**config.mk**
```make
export PLATFORM = asap7
export DESIGN_NAME = mips_mc_controller
export DESIGN_NICKNAME = d
export VERILOG_FILES = /design/src/rtl/mips_mc_pkg.sv /design/src/rtl/mips_mc_aludec.sv /design/src/rtl/mips_mc_controller.sv
export SDC_FILE = /design/constraint.sdc
export NUM_CORES = 1
export LEC_CHECK = 0
export ABC_AREA = 1
export BUFFER_PORTS_ARGS = -buffer_cell BUFx4_ASAP7_75t_R
export CORE_ASPECT_RATIO = 0.9
export CORE_MARGIN = 1
export CORE_UTILIZATION = 50
export CORNER = TC
export CTS_CLUSTER_SIZE = 30
export DETAILED_ROUTE_END_ITERATION = 6
export PLACE_DENSITY_LB_ADDON = 0.25
export SYNTH_ARGS = -nofsm -noshare
export SYNTH_HDL_FRONTEND = slang
export SYNTH_SLANG_ARGS = --single-unit
```
**constraint.sdc**
```tcl
# times in ps, capacitances in fF
create_clock -name clk -period 330 [get_ports clk]
set_input_delay 49.5 -clock clk [delete_from_list [all_inputs] [get_ports clk]]
set_output_delay 49.5 -clock clk [all_outputs]
set_load 2 [all_outputs]
```
**src/rtl/mips_mc_pkg.sv**
```systemverilog
// mips_mc_pkg
// Shared encodings for the multi-cycle MIPS controller: opcode and funct
// constants, ALU control codes, mux select codes and the 4-bit FSM state
// codes. Imported by mips_mc_aludec and mips_mc_controller.
// Optional feature macro used by the controller: MIPS_MC_JUMP_EN.

package mips_mc_pkg;

  // Opcodes (IR[31:26])
  localparam logic [5:0] OP_RTYPE = 6'b000000;
  localparam logic [5:0] OP_LW    = 6'b100011;
  localparam logic [5:0] OP_SW    = 6'b101011;
  localparam logic [5:0] OP_BEQ   = 6'b000100;
  localparam logic [5:0] OP_ADDI  = 6'b001000;
  localparam logic [5:0] OP_J     = 6'b000010;

  // R-type funct codes (IR[5:0])
  localparam logic [5:0] FUNCT_ADD = 6'b100000;
  localparam logic [5:0] FUNCT_SUB = 6'b100010;
  localparam logic [5:0] FUNCT_AND = 6'b100100;
  localparam logic [5:0] FUNCT_OR  = 6'b100101;
  localparam logic [5:0] FUNCT_SLT = 6'b101010;

  typedef enum logic [2:0] {
    ALU_AND = 3'b000,
    ALU_OR  = 3'b001,
    ALU_ADD = 3'b010,
    ALU_SUB = 3'b110,
    ALU_SLT = 3'b111
  } alu_ctl_t;

  typedef enum logic [1:0] {
    SRCB_B      = 2'b00,
    SRCB_FOUR   = 2'b01,
    SRCB_IMM    = 2'b10,
    SRCB_IMM_SH = 2'b11
  } src_b_t;

  typedef enum logic [1:0] {
    PCSRC_ALU    = 2'b00,
    PCSRC_ALUOUT = 2'b01,
    PCSRC_JUMP   = 2'b10
  } pc_src_t;

  typedef enum logic [3:0] {
    S_IDLE     = 4'd0,
    S_FETCH    = 4'd1,
    S_DECODE   = 4'd2,
    S_MEMADR   = 4'd3,
    S_MEMREAD  = 4'd4,
    S_MEMWB    = 4'd5,
    S_MEMWRITE = 4'd6,
    S_EXECUTE  = 4'd7,
    S_ALUWB    = 4'd8,
    S_BRANCH   = 4'd9,
    S_ADDIEX   = 4'd10,
    S_ADDIWB   = 4'd11,
    S_JUMP     = 4'd12
  } state_t;

endpackage

```
**src/rtl/mips_mc_aludec.sv**
```systemverilog
// mips_mc_aludec
// Combinational R-type funct decoder.
// Ports:
//   funct        in  6  IR[5:0]
//   alu_control  out 3  ALU operation for the funct (add when unsupported)
//   funct_legal  out 1  funct is one of add/sub/and/or/slt

module mips_mc_aludec
  import mips_mc_pkg::*;
(
  input  logic [5:0] funct,
  output logic [2:0] alu_control,
  output logic       funct_legal
);

  // Map each supported funct to its ALU code; anything else is flagged
  // so DECODE can raise illegal instead of entering EXECUTE.
  always_comb begin
    alu_control = ALU_ADD;
    funct_legal = 1'b1;
    case (funct)
      FUNCT_ADD: alu_control = ALU_ADD;
      FUNCT_SUB: alu_control = ALU_SUB;
      FUNCT_AND: alu_control = ALU_AND;
      FUNCT_OR:  alu_control = ALU_OR;
      FUNCT_SLT: alu_control = ALU_SLT;
      default:   funct_legal = 1'b0;
    endcase
  end

endmodule

```
**src/rtl/mips_mc_controller.sv**
```systemverilog
// mips_mc_controller
// Multi-cycle control FSM for a shared-memory MIPS datapath (one memory
// port for fetch and data). Sequences add/sub/and/or/slt/lw/sw/beq/addi and,
// when MIPS_MC_JUMP_EN is defined, j. Stalls FETCH/MEMREAD/MEMWRITE until
// mem_ready.
// Ports:
//   clk, rst_n        clock, asynchronous active-low reset
//   op, funct         latched IR fields
//   zero              ALU zero flag (beq)
//   mem_ready         memory finishes the current access this cycle
//   mem_req, mem_we   memory request / write enable
//   iord              address select (0 PC, 1 ALUOut)
//   ir_we, pc_we      IR / PC load enables
//   reg_we, reg_dst, mem_to_reg   register file write controls
//   alu_src_a, alu_src_b, alu_control  ALU operand/operation selects
//   pc_src            next-PC select
//   retire            pulse on the final cycle of an instruction
//   illegal           pulse when an unsupported instruction is decoded
//   state             current state code (debug)

module mips_mc_controller
  import mips_mc_pkg::*;
(
  input  logic       clk,
  input  logic       rst_n,
  input  logic [5:0] op,
  input  logic [5:0] funct,
  input  logic       zero,
  input  logic       mem_ready,
  output logic       mem_req,
  output logic       mem_we,
  output logic       iord,
  output logic       ir_we,
  output logic       pc_we,
  output logic       reg_we,
  output logic       reg_dst,
  output logic       mem_to_reg,
  output logic       alu_src_a,
  output logic [1:0] alu_src_b,
  output logic [2:0] alu_control,
  output logic [1:0] pc_src,
  output logic       retire,
  output logic       illegal,
  output logic [3:0] state
);

  state_t     state_q;
  state_t     state_d;
  state_t     dec_next;
  logic       dec_illegal;
  logic [2:0] funct_alu;
  logic       funct_legal;

  mips_mc_aludec u_aludec (
    .funct       (funct),
    .alu_control (funct_alu),
    .funct_legal (funct_legal)
  );

  // Opcode dispatch used by DECODE. Unsupported encodings return to FETCH
  // and raise illegal; the PC already advanced during FETCH.
  always_comb begin
    dec_next    = S_FETCH;
    dec_illegal = 1'b0;
    case (op)
      OP_LW, OP_SW: dec_next = S_MEMADR;
      OP_RTYPE: begin
        if (funct_legal) dec_next = S_EXECUTE;
        else             dec_illegal = 1'b1;
      end
      OP_BEQ:  dec_next = S_BRANCH;
      OP_ADDI: dec_next = S_ADDIEX;
      OP_J: begin
`ifdef MIPS_MC_JUMP_EN
        dec_next = S_JUMP;
`else
        dec_illegal = 1'b1;
`endif
      end
      default: dec_illegal = 1'b1;
    endcase
  end

  // State register; reset abandons any in-flight access by going to IDLE.
  always_ff @(posedge clk or negedge rst_n) begin
    if (!rst_n) state_q <= S_IDLE;
    else        state_q <= state_d;
  end

  // Next-state logic. Memory states hold until mem_ready.
  always_comb begin
    state_d = S_FETCH;
    case (state_q)
      S_IDLE:     state_d = S_FETCH;
      S_FETCH:    state_d = mem_ready ? S_DECODE : S_FETCH;
      S_DECODE:   state_d = dec_next;
      S_MEMADR:   state_d = (op == OP_LW) ? S_MEMREAD : S_MEMWRITE;
      S_MEMREAD:  state_d = mem_ready ? S_MEMWB : S_MEMREAD;
      S_MEMWB:    state_d = S_FETCH;
      S_MEMWRITE: state_d = mem_ready ? S_FETCH : S_MEMWRITE;
      S_EXECUTE:  state_d = S_ALUWB;
      S_ALUWB:    state_d = S_FETCH;
      S_BRANCH:   state_d = S_FETCH;
      S_ADDIEX:   state_d = S_ADDIWB;
      S_ADDIWB:   state_d = S_FETCH;
`ifdef MIPS_MC_JUMP_EN
      S_JUMP:     state_d = S_FETCH;
`endif
      default:    state_d = S_FETCH;
    endcase
  end

  // Output decode from the state register. Only the FETCH enables, the
  // sw completion retire, the branch pc_we and the DECODE illegal pulse
  // look at inputs.
  always_comb begin
    mem_req     = 1'b0;
    mem_we      = 1'b0;
    iord        = 1'b0;
    ir_we       = 1'b0;
    pc_we       = 1'b0;
    reg_we      = 1'b0;
    reg_dst     = 1'b0;
    mem_to_reg  = 1'b0;
    alu_src_a   = 1'b0;
    alu_src_b   = SRCB_B;
    alu_control = ALU_ADD;
    pc_src      = PCSRC_ALU;
    retire      = 1'b0;
    illegal     = 1'b0;
    case (state_q)
      S_IDLE: alu_control = ALU_AND;
      S_FETCH: begin
        mem_req   = 1'b1;
        alu_src_b = SRCB_FOUR;
        ir_we     = mem_ready;
        pc_we     = mem_ready;
      end
      S_DECODE: begin
        alu_src_b = SRCB_IMM_SH;
        illegal   = dec_illegal;
      end
      S_MEMADR: begin
        alu_src_a = 1'b1;
        alu_src_b = SRCB_IMM;
      end
      S_MEMREAD: begin
        mem_req = 1'b1;
        iord    = 1'b1;
      end
      S_MEMWB: begin
        reg_we     = 1'b1;
        mem_to_reg = 1'b1;
        retire     = 1'b1;
      end
      S_MEMWRITE: begin
        mem_req = 1'b1;
        mem_we  = 1'b1;
        iord    = 1'b1;
        retire  = mem_ready;
      end
      S_EXECUTE: begin
        alu_src_a   = 1'b1;
        alu_control = funct_alu;
      end
      S_ALUWB: begin
        reg_we  = 1'b1;
        reg_dst = 1'b1;
        retire  = 1'b1;
      end
      S_BRANCH: begin
        alu_src_a   = 1'b1;
        alu_control = ALU_SUB;
        pc_src      = PCSRC_ALUOUT;
        pc_we       = zero;
        retire      = 1'b1;
      end
      S_ADDIEX: begin
        alu_src_a = 1'b1;
        alu_src_b = SRCB_IMM;
      end
      S_ADDIWB: begin
        reg_we = 1'b1;
        retire = 1'b1;
      end
`ifdef MIPS_MC_JUMP_EN
      S_JUMP: begin
        pc_src = PCSRC_JUMP;
        pc_we  = 1'b1;
        retire = 1'b1;
      end
`endif
      default: illegal = 1'b1;
    endcase
  end

  assign state = state_q;

endmodule

```
**Yosys cells after proc, flatten, opt, wreduce, memory -nomap -nowiden**

Index checks and enable logic that the tools add are counted.

- Logic and storage cells: 58
- Memories kept: 0
- RAM bits: 0
- Output and inout bits: 22
- Register bits: 4
- Bits of input ports: 16
- Bits in latches: 0
- Memory bits (read-only): 0

- Div/mod/pow operators: 0
- Bitwise logic cells: 0
- Shifts and indexed selects: 0
- Magnitude comparators: 0
- Equal/unequal tests: 20
- $mul: 0
- Mux-type cells: 25
- Reductions and logical operators: 12
- Add/subtract/negate cells: 0

Operators with widths:

| kind | count |
|---|---|
| $eq A6 B6 Y1 const B | 7 |
| $pmux W4 S7 | 1 |
| $eq A4 B3 Y1 const B | 4 |
| $eq A4 B4 Y1 const B | 4 |
| $pmux W4 S4 | 1 |
| $mux W1 | 12 |
| $pmux W3 S4 | 1 |
| $reduce_or A4 Y1 | 3 |
| $reduce_or A11 Y1 | 1 |
| $pmux W3 S3 | 1 |
| $eq A4 B2 Y1 const B | 2 |
| $pmux W1 S2 | 4 |
| $eq A6 B3 Y1 const B | 1 |
| $eq A6 B4 Y1 const B | 1 |
| $logic_not A6 Y1 | 1 |
| $mux W3 | 2 |
| $pmux W2 S3 | 1 |
| $reduce_or A2 Y1 | 3 |
| $reduce_or A3 Y1 | 2 |
| $reduce_or A5 Y1 | 1 |
| $eq A4 B1 Y1 const B | 1 |
| $logic_not A4 Y1 | 1 |
| $mux W2 | 2 |

**Logic depth before layout (Yosys ltp)**

Gate-level depths: netlist of the first run.

- Word-level depth: 6
- Gate-level depth with buffers: 7
- Mapped depth without buffers: 7

**Modules after synthesis**

From an unflattened synthesis of the first run, not the netlist that was laid out.

- Cells, all modules: 114
- Area, all modules: 12.349 um2

Modules (own cells, without submodules):

| module | seq. area each (um2) | cells an instance | instances | area each (um2) |
|---|---|---|---|---|
| mips_mc_controller | 1.516 | 94 | 1 | 10.060 |
| mips_mc_aludec | 0.000 | 20 | 1 | 2.289 |

**Worst setup path after synthesis of the first run**

OpenSTA, ideal clock, no wires.

- Path kind: flip-flop to output port
- From: register state_q[0] (netlist: state[0])
- To: output retire
- Cell stages (with the launch flop): 7
- Required time: 280.5 ps
- Data arrival time: 209.9 ps
- Path buffers: 0
- Path slack: 70.6 ps
- Cells stage by stage: DFFASRHQNx1 -> NAND2x1 -> INVx2 -> OAI21x1 -> OA21x2 -> INVx3 -> OR3x1

- Word-level cells in the longest chain between the ends: 3
- Elaborated cells on any way between the ends: 7
- Classes of those cells: 5 x eq/ne; 1 x mux; 1 x reduce/logical

Ends and longest elaborated chain:

| what | RTL line | source |
|---|---|---|
| start: declaration | mips_mc_controller.sv:47 | `state_t state_q;` |
| start signal: assignment | mips_mc_controller.sv:87 | `else state_q <= state_d;` |
| $eq A4 B4 Y1 or $eq A4 B3 Y1 (tied branches) | mips_mc_controller.sv:131 | `case (state_q)` |
| $reduce_or A4 Y1 (no line) | - |  |
| $pmux W1 S2 * | mips_mc_controller.sv:131 |  |
| end: declaration | mips_mc_controller.sv:42 | `output logic retire,` |

Mark *: on every way between the ends. The rest lies on a longest branch, timed or not.

**Worst setup path after layout of the first run**

- From: register state_q[1] (netlist: state[1])
- To: output alu_control[0]

- Word-level cells in the longest chain between the ends: 2
- Elaborated cells on any way between the ends: 4
- Classes of those cells: 2 x eq/ne; 1 x mux; 1 x reduce/logical

Ends and longest elaborated chain:

| what | RTL line | source |
|---|---|---|
| $eq A4 B4 Y1, or another cell as far along | mips_mc_controller.sv:131 |  |
| $pmux W3 S3 * | mips_mc_controller.sv:131 |  |
| end: declaration | mips_mc_controller.sv:40 | `output logic [2:0] alu_control,` |

Marks and branches as above.

==> qor.txt, run 1 <==
===================================================================================
Outcome                                                                finished clean
WS Path Type                                                             reg -> out
Library cell occupying the most area in the post-synthesis netlist      DFFASRHQNx1
Cell at the root of the clock tree                                            BUFx2
Critical path peak fanout                                                         6
Primary FF master, synth                                                DFFASRHQNx1
Bufs on Longest Clock Path                                                        2
Maximum cell stage delay along the critical path                              84 ps
Final setup violating endpoints                                                   0
Utilization after layout                                                      0.763
Critical path's slowest cell                                            DFFASRHQNx1
Most frequent cells after synthesis                                    INVx1 (17), NOR2x1 (15), NAND2x1 (10)
I/O Pins                                                                         38
Leak Pwr                                                                    15.6 nW
Average wire length per cell after detail routing                           1.31 um
Category of the worst setup path launch point                             flip-flop
Ratio of final minimum period to clock period                                 0.979
Total iterations of the first detailed-routing run                                2
Count leader, synth                                                           INVx1
Post-route DRC violation count                                                    0
Clock network latency to the later pin of the worst-skew pair                 35 ps
Vert. Die Dim                                                               6.66 um
Worst Skew                                                                  1.63 ps
First-pass GRT wire length                                                   413 um
Post-cts repair resize count                                                      0
Number of storage elements in the synthesis netlist                               4
Fraction of registers with async set/reset                                     1.00
Global-route track usage on M2                                                0.128
Final worst hold slack                                                      10.5 ps
Total GRT Usage                                                              0.0670
Most heavily used metal layer in global routing                                  M3
Clock tree from TritonCTS                                                     built
Placed instance count                                                           180
Starting density of the core                                                  0.545
Number of cells produced by synthesis                                           112
Total congestion overflow                                                         0
FP Rows                                                                          16
Slew Limit Headroom                                                           0.775
Area added between synthesis and finish                                       39.9%
M4 track utilization from global routing                                     0.0212
Worst vdd rail ir drop                                                    0.00602 V
Upper clock frequency limit                                                3090 MHz
Register area                                                            1.52 sq um
Core Area                                                                22.2 sq um
Total of fill cells in the finished design                                      128
Part of the Yosys area used for sequential elements                           0.125
Detail Placement HPWL                                                        221 um
Library cells used by synthesis                                                  31
Total length of routed wires                                                 242 um
Number of global-route vias before repair                                      1009
Cell mode on critical path                                                   AND2x2
Required time of the critical path                                           281 ps
Pin count of the biggest net entering global routing                              9
CTS clock-pin slew for the worst setup and hold paths                         10 ps
Count of warnings emitted by yosys                                                1
Final hold violations                                                             0
Avg Vias per Cell                                                              5.57
Count of placed standard cells in the final layout, fillers left out            185
Syn_area_per_cell                                                       0.108 sq um
Number of nets in the layout                                                    171
Fraction of final layout cells sized beyond drive strength 1                  0.458
H-tree lvl count                                                                  1
MaxCap Viol Count                                                                 0
# diodes                                                                          0
Power density over cell area                                           13900 nW/um^2
Leading cell types by total area after synthesis                       DFFASRHQNx1 (13%), NOR2x1 (11%), OAI21x1 (7.7%)
Count of vias placed by the detailed router                                    1031
Nature of the critical path endpoint                                   primary output
Floorplan die width                                                         7.18 um
Worst endpoint data arrival time                                             274 ps
Antenna-violating nets left                                                       0
Number of port buffers                                                           36
Pins Over Slew Limit                                                              0
Actual transition at the worst max-transition pin                           71.9 ps
Iter 0 DRT Violations                                                             8
Max reg flops                                                                     4
Multi-input combinational cell area                                      8.81 sq um
Total die area                                                           47.9 sq um
M3 GRT Util                                                                   0.147
Cell-by-cell trace of the critical path                                NOR2x1 -> AND2x2 -> AND2x2 -> AO21x2 -> BUFx4
Total clock sinks                                                                 4
Fraction of post-synthesis cell area in the top cell type by area             0.125
Placer Congestion                                                             0.469
Mapped Area                                                              12.1 sq um
Final period demand of the worst path                                        323 ps
Number of buffers inserted during clock tree synthesis                            3
Worst hold-check path type                                              in -> async
===================================================================================
[worst paths after layout]
kind	cells after the start	from	end	slack, ps
hold / removal	1	rst_n	state[1]	10
setup reg to reg	5	state[3]	state[0]	97
hold reg to reg	4	state[0]	state[0]	105
setup / recovery	5	state[1]	alu_control[0]	7
min in group clk	3	mem_ready	state[0]	51
max in group asynchronous	1	rst_n	state[3]	305
[area by class of cell]
type / count / share of cell area
tie: 5 / 0.0129
tap: 32 / 0.0552
sequential: 4 / 0.0897
clock buffer: 3 / 0.0129
multi-input combinational: 79 / 0.521
timing repair buffer: 38 / 0.231
inverter: 24 / 0.0776
[critical path, delay by kind of cell (launching register included)]
family | cells | cell delay [ps]
buf+inv | 1 | 26
simple gates | 3 | 104
flops | 1 | 84
compound gates | 1 | 23
[logic make-up (layout without fill, tap and decap cells)]
| kind of cell | count (synthesis) | in the layout | synth area share |
|---|---|---|---|
| other | 2 | 5 | 0.00724 |
| buffers and inverters | 27 | 65 | 0.139 |
| DFF | 4 | 4 | 0.125 |
| xor gates and xnor gates | 1 | 1 | 0.0133 |
| and+or+nand+nor | 58 | 58 | 0.513 |
| AOI/OAI and AO/OA | 20 | 20 | 0.203 |
[metal layers]
layer,share of wire,routed length (um)
M2,0.34,82
M3,0.51,124
M4,0.091,22
M5,0.054,13
M6,0,0
M7,0,0
[metrics by stage]
step                setup WS [ps]  setup TNS [ps]  total power [mW]  cell area (sq um)
floorplan                    70.6               0             0.158               12.2
global placement             42.4               0             0.212               16.5
detailed placement           39.8               0             0.213               16.5
CTS                         0.980               0             0.228               16.7
global route                -1.76           -1.76             0.245               16.9
finish                       6.85               0             0.235               16.9
[layout by cell type, fill, tap and decap left out, types with 2 or more instances in the layout]
master,instances
AND2x2,9
NAND2x2,4
DFFASRHQNx1,4
TIEHIx1,4
INVx2,2
NOR2x1,15
NOR2x2,5
NAND2x1,10
AND3x1,5
AO21x1,2
NAND3x1,5
BUFx4,36
AOI21x1,2
INVx5,2
NOR3x1,3
INVx1,17
BUFx2,3
OAI21x1,8
INVx4,2
AOI211x1,2
[report_power, final]
group / leakage (nW) / switching (mW) / internal (mW)
clock network: 0.205 / 0.00580 / 0.00913
logic: 14.7 / 0.100 / 0.0888
registers: 0.653 / 0.00986 / 0.0208
total: 15.6 / 0.116 / 0.119
[what timing repair did]
action                                  CTS  global route
endpoints found under the setup margin    0             3
setup buffers                             0             2
hold buffers                              0             0
Power figures use the tool's default switching activity.
==> inputs of run 2 (changes only) <==
- CORE_UTILIZATION: 50 -> 53
- clock period: 330 -> 380 ps (I/O delays scaled with it)
==> qor.txt, run 2 (synthesized netlist as in run 1, its figures left out) <==
============================================================================
Actual transition at the worst max-transition pin                    88.0 ps   +16.1 ps
Worst setup slack after layout                                       42.2 ps   +35.4 ps
CTS clock-pin slew for the worst setup and hold paths                  12 ps   about the same
Count of vias placed by the detailed router                             1035   +0.39%
Maximum cell stage delay along the critical path                       91 ps   +7 ps
Worst Setup Slack post-DPL                                           81.1 ps   +41.3 ps
Combinational Power Share                                              0.776   -0.030
Slew Limit Headroom                                                    0.725   -0.0503
Summed area of non-filler cells in the final layout               16.7 sq um   -1.4%
Clock network latency to the later pin of the worst-skew pair          35 ps   about the same
Antenna-violating nets left                                                0   unchanged
Ratio of final minimum period to clock period                          0.889
Cell mode on critical path                                            AND2x2
Worst path top cell family by delay                             simple AND/OR/NAND/NOR gates
MaxCap Viol Count                                                          0   unchanged
Placer Congestion                                                      0.463   -1.4%
Most used cells in the layout excluding fill and tap cells      BUFx4 (36), INVx1 (17), NOR2x1 (15), NAND2x1 (10), AND2x2 (9)
Post-cts repair resize count                                               0   unchanged
I/O Pins                                                                  38   unchanged
Pin count of the biggest net entering global routing                       9   unchanged
Final setup violating endpoints                                            0   unchanged
Fraction of final layout cells sized beyond drive strength 1           0.450   -0.00719
Critical path's slowest cell                                     DFFASRHQNx1
Total length of routed wires                                          241 um   -0.41%
Starting density of the core                                           0.563   +0.0178
Worst hold-check path type                                       in -> async
Floorplan die width                                                  7.03 um   -2.1%
Total iterations of the first detailed-routing run                         2   unchanged
Post-CTS setup-driven buffer insertion count                               0   unchanged
Bufs on Longest Clock Path                                                 2   unchanged
Final worst hold slack                                               17.1 ps   +6.65 ps
Category of the worst setup path launch point                      flip-flop
First-pass GRT wire length                                            419 um   +1.5%
Total die area                                                    45.9 sq um   -4.0%
Number of global-route vias before repair                               1027   +1.8%
Iter 0 DRT Violations                                                     25   +17
WS Path Type                                                      reg -> out
Sequential group share of total power                                  0.156   +0.026
Number of port buffers                                                    36   unchanged
Total GRT Usage                                                       0.0700   +0.00302
Switching Fraction                                                     0.503   +0.00861
Max reg flops                                                              4   unchanged
Number of buffers inserted during clock tree synthesis                     3   unchanged
Reported net switching power                                       0.0992 mW   -15%
Post-route DRC violation count                                             0   unchanged
Final-layout setup total negative slack                                 0 ps   unchanged
Cell-by-cell trace of the critical path                         NOR2x1 -> AND2x2 -> AND2x2 -> AO21x2 -> BUFx4
Pins Over Slew Limit                                                       0   unchanged
Vert. Die Dim                                                        6.53 um   -2.0%
Total clock sinks                                                          4   unchanged
FP Rows                                                                   16   unchanged
Number of nets in the layout                                             169   -1.2%
# diodes                                                                   0   unchanged
Worst vdd rail ir drop                                             0.00511 V   -15%
Relative contribution of the clock network to total power              0.068   +0.004
Detail Placement HPWL                                                 220 um   -0.86%
Worst Skew                                                           2.40 ps   +0.763 ps
R2r worst-path depth                                                       5   unchanged
Required time of the critical path                                    323 ps   +42 ps
Area added between synthesis and finish                                38.0%
Upper clock frequency limit                                         2960 MHz
Outcome                                                         finished clean
Hold buffer count at cts                                                   0   unchanged
Leading cell type in the layout, fill and taps excluded                BUFx4
Average wire length per cell after detail routing                    1.32 um   +0.68%
Area of placed instances                                          16.5 sq um   unchanged
Total congestion overflow                                                  0   unchanged
Cell at the root of the clock tree                                     BUFx2
Final period demand of the worst path                                 338 ps
Leak Pwr                                                             15.3 nW   -2.0%
Internal                                                           0.0980 mW   -17%
Worst endpoint data arrival time                                      281 ps   +7 ps
Avg Vias per Cell                                                       5.66   +1.5%
Critical path peak fanout                                                  6   unchanged
CP Buf/Inv Count                                                           1   unchanged
Nature of the critical path endpoint                            primary output
Clock tree from TritonCTS                                              built
Core Area                                                         21.5 sq um   -3.2%
Final hold violations                                                      0   unchanged
WP depth                                                                   5   unchanged
Design Power                                                        0.197 mW   -16%
H-tree lvl count                                                           1   unchanged
Unrepaired setup endpoints after global routing                           no
Power density over cell area                                    11800 nW/um^2   -15%
============================================================================
run 2: worst paths after layout:
path / start / to / slack [ps]
min in group clk: mem_ready / state[0] / 60
hold reg to reg: state[2] / state[3] / 118
hold / removal: rst_n / state[1] / 17
max in group asynchronous: rst_n / state[2] / 347
setup / recovery: state[0] / alu_control[0] / 42
setup reg to reg: state[3] / state[0] / 145
run 2: area by class of cell:
cell class	count	area (sq um)
Fill cell	119	4.78
Clock buffer	3	0.219
Multi-Input combinational cell	79	8.81
Tie cell	5	0.219
Tap cell	32	0.933
Inverter	24	1.31
Sequential cell	4	1.52
Timing Repair Buffer	36	3.67
run 2: layer usage:
metal | wire length (um) | GRT usage
M6 | 0 | 0
M7 | 0 | 0
M4 | 17 | 0.0200
M5 | 13 | 0.0356
M2 | 85 | 0.135
M3 | 125 | 0.150
run 2: power by group through the flow:
| stage | registers (mW) | logic, mW | clock network [mW] |
|---|---|---|---|
| floorplan | 0.0301 | 0.107 | 0 |
| global placement | 0.0307 | 0.153 | 0 |
| detailed placement | 0.0310 | 0.154 | 0 |
| CTS | 0.0308 | 0.154 | 0.0133 |
| global route | 0.0313 | 0.161 | 0.0142 |
| finish | 0.0308 | 0.153 | 0.0133 |
run 2: through the flow:
stage	std cells	utilization
after global placement	180	0.767
after global routing	183	0.777
after floorplan	115	-
after CTS	183	0.777
final	183	0.777
after detailed placement	180	0.767
==> inputs of run 3 (changes only) <==
- CELL_PAD_IN_SITES_DETAIL_PLACEMENT: not set -> 0
- CELL_PAD_IN_SITES_GLOBAL_PLACEMENT: not set -> 1
- CORE_UTILIZATION: 53 -> 39
==> qor.txt, run 3 (synthesized netlist as in run 1, its figures left out) <==
============================================================================
Vert. Die Dim                                                        7.28 um   +12%
Total length of routed wires                                          239 um   -0.83%
Cell at the root of the clock tree                                     BUFx2
Power density over cell area                                    11600 nW/um^2   -1.5%
Core Area                                                         29.9 sq um   +39%
Total congestion overflow                                                  0   unchanged
Number of port buffers                                                    36   unchanged
Ratio of final minimum period to clock period                          0.883   -0.00631
Number of nets in the layout                                             169   unchanged
Bufs on Longest Clock Path                                                 2   unchanged
Switching Fraction                                                     0.501   -0.00211
Relative contribution of the clock network to total power              0.065   -0.003
I/O Pins                                                                  38   unchanged
Worst vdd rail ir drop                                             0.00560 V   +9.5%
WS Path Type                                                      reg -> out
Cell mode on critical path                                            AND2x2
CP Buf/Inv Count                                                           1   unchanged
Post-route DRC violation count                                             0   unchanged
Upper clock frequency limit                                         2980 MHz   +0.72%
Iter 0 DRT Violations                                                     25   unchanged
Clock tree from TritonCTS                                              built
R2R Path Start                                                      state[3]
FP Rows                                                                   19   +3
Worst setup slack for register-to-register paths                      148 ps   +3 ps
Final-layout setup total negative slack                                 0 ps   unchanged
Area added between synthesis and finish                                39.4%
Sequential group share of total power                                  0.156   about the same
Floorplan die width                                                  7.87 um   +12%
Total clock sinks                                                          4   unchanged
Unrepaired setup endpoints after global routing                           no
Max reg flops                                                              4   unchanged
Worst Skew                                                           1.53 ps   -0.866 ps
Design Power                                                        0.196 mW   -0.46%
Critical path peak fanout                                                  6   unchanged
Pin count of the biggest net entering global routing                       9   unchanged
Detail Placement HPWL                                                 228 um   +3.6%
CTS clock-pin slew for the worst setup and hold paths                  10 ps   -2 ps
Leading cell type in the layout, fill and taps excluded                BUFx4
H-tree lvl count                                                           1   unchanged
Reported net switching power                                       0.0983 mW   -0.88%
Final hold violations                                                      0   unchanged
Maximum cell stage delay along the critical path                       90 ps   about the same
Count of vias placed by the detailed router                              970   -6.3%
Placer Congestion                                                      0.457   -1.2%
Combinational Power Share                                              0.779   +0.003
Fraction of final layout cells sized beyond drive strength 1           0.450   unchanged
Internal                                                           0.0979 mW   about the same
Worst endpoint data arrival time                                      278 ps   -2 ps
Capturing point of the worst reg2reg path                           state[0]
Slew Limit Headroom                                                    0.732   +0.00734
MaxCap Viol Count                                                          0   unchanged
Critical path's slowest cell                                     DFFASRHQNx1
Total GRT Usage                                                       0.0558   -0.0142
# diodes                                                                   0   unchanged
Most used cells in the layout excluding fill and tap cells      BUFx4 (36), INVx1 (17), NOR2x1 (15), NAND2x1 (10), AND2x2 (9)
Antenna-violating nets left                                                0   unchanged
Post-cts repair resize count                                               0   unchanged
Clock network latency to the later pin of the worst-skew pair          34 ps   about the same
Leak Pwr                                                             15.3 nW   unchanged
Hold buffer count at cts                                                   0   unchanged
Total iterations of the first detailed-routing run                         2   unchanged
Avg Vias per Cell                                                       5.13   -9.3%
Worst hold-check path type                                       in -> async
Starting density of the core                                           0.404   -0.159
R2r worst-path depth                                                       5   unchanged
Average wire length per cell after detail routing                    1.26 um   -4.0%
Pins Over Slew Limit                                                       0   unchanged
First-pass GRT wire length                                            405 um   -3.3%
Final setup violating endpoints                                            0   unchanged
Number of buffers inserted during clock tree synthesis                     3   unchanged
Number of global-route vias before repair                               1040   +1.3%
Nature of the critical path endpoint                            primary output
Cell-by-cell trace of the critical path                         NOR2x1 -> AND2x2 -> AND2x2 -> AO21x2 -> BUFx4
Outcome                                                         finished clean
Category of the worst setup path launch point                      flip-flop
Worst path top cell family by delay                             simple AND/OR/NAND/NOR gates
Total die area                                                    57.3 sq um   +25%
Required time of the critical path                                    323 ps   about the same
Final period demand of the worst path                                 335 ps   -2.40 ps
Post-CTS setup-driven buffer insertion count                               0   unchanged
Actual transition at the worst max-transition pin                    85.6 ps   -2.35 ps
============================================================================
## run 3: cell counts in the layout (fill, tap and decap cells not counted)
No cell type changed its count.
## run 3: how the worst max path moves through the flow
stage,endpoint,cells past startpoint,start
after detailed placement,alu_control[0],5,state[0]
after CTS,alu_control[0],5,state[0]
final,alu_control[0],5,state[0]
after global routing,alu_control[0],5,state[0]
after floorplan,retire,6,state[0]
after global placement,alu_control[0],5,state[0]
## run 3: routing by layer
layer,track usage,wire length (um)
M2,0.0981,80
M6,0,0
M4,0.0187,21
M3,0.128,123
M7,0,0
M5,0.0259,14
## run 3: per-stage QoR
step | utilization | setup slack [ps] | cells | area (sq um) | hold WS (ps)
finish | 0.563 | 44.6 | 189 | 16.9 | 18.1
CTS | 0.563 | 44.0 | 189 | 16.9 | 18.1
detailed placement | 0.556 | 81.6 | 186 | 16.6 | 55.8
floorplan | - | 113 | 115 | 12.2 | 35.8
global placement | 0.556 | 83.6 | 186 | 16.6 | 55.6
global route | 0.563 | 35.4 | 189 | 16.9 | 16.8
## run 3: layout make-up
class	instances	area, sq um
tie cells	5	0.219
inverters	24	1.31
clock buffers	3	0.219
flip-flops and latches	4	1.52
repair buffers	36	3.67
well taps	38	1.11
multi-input cells	79	8.81
fillers	194	13.1
## run 3: power by group through the flow
stage	Sequential [mW]	Combinational, mW	Clock, mW
2_1_floorplan	0.0301	0.107	0
3_3_place_gp	0.0308	0.154	0
3_5_place_dp	0.0308	0.155	0
4_1_cts	0.0307	0.155	0.0129
5_1_grt	0.0310	0.161	0.0139
6_report	0.0306	0.153	0.0128
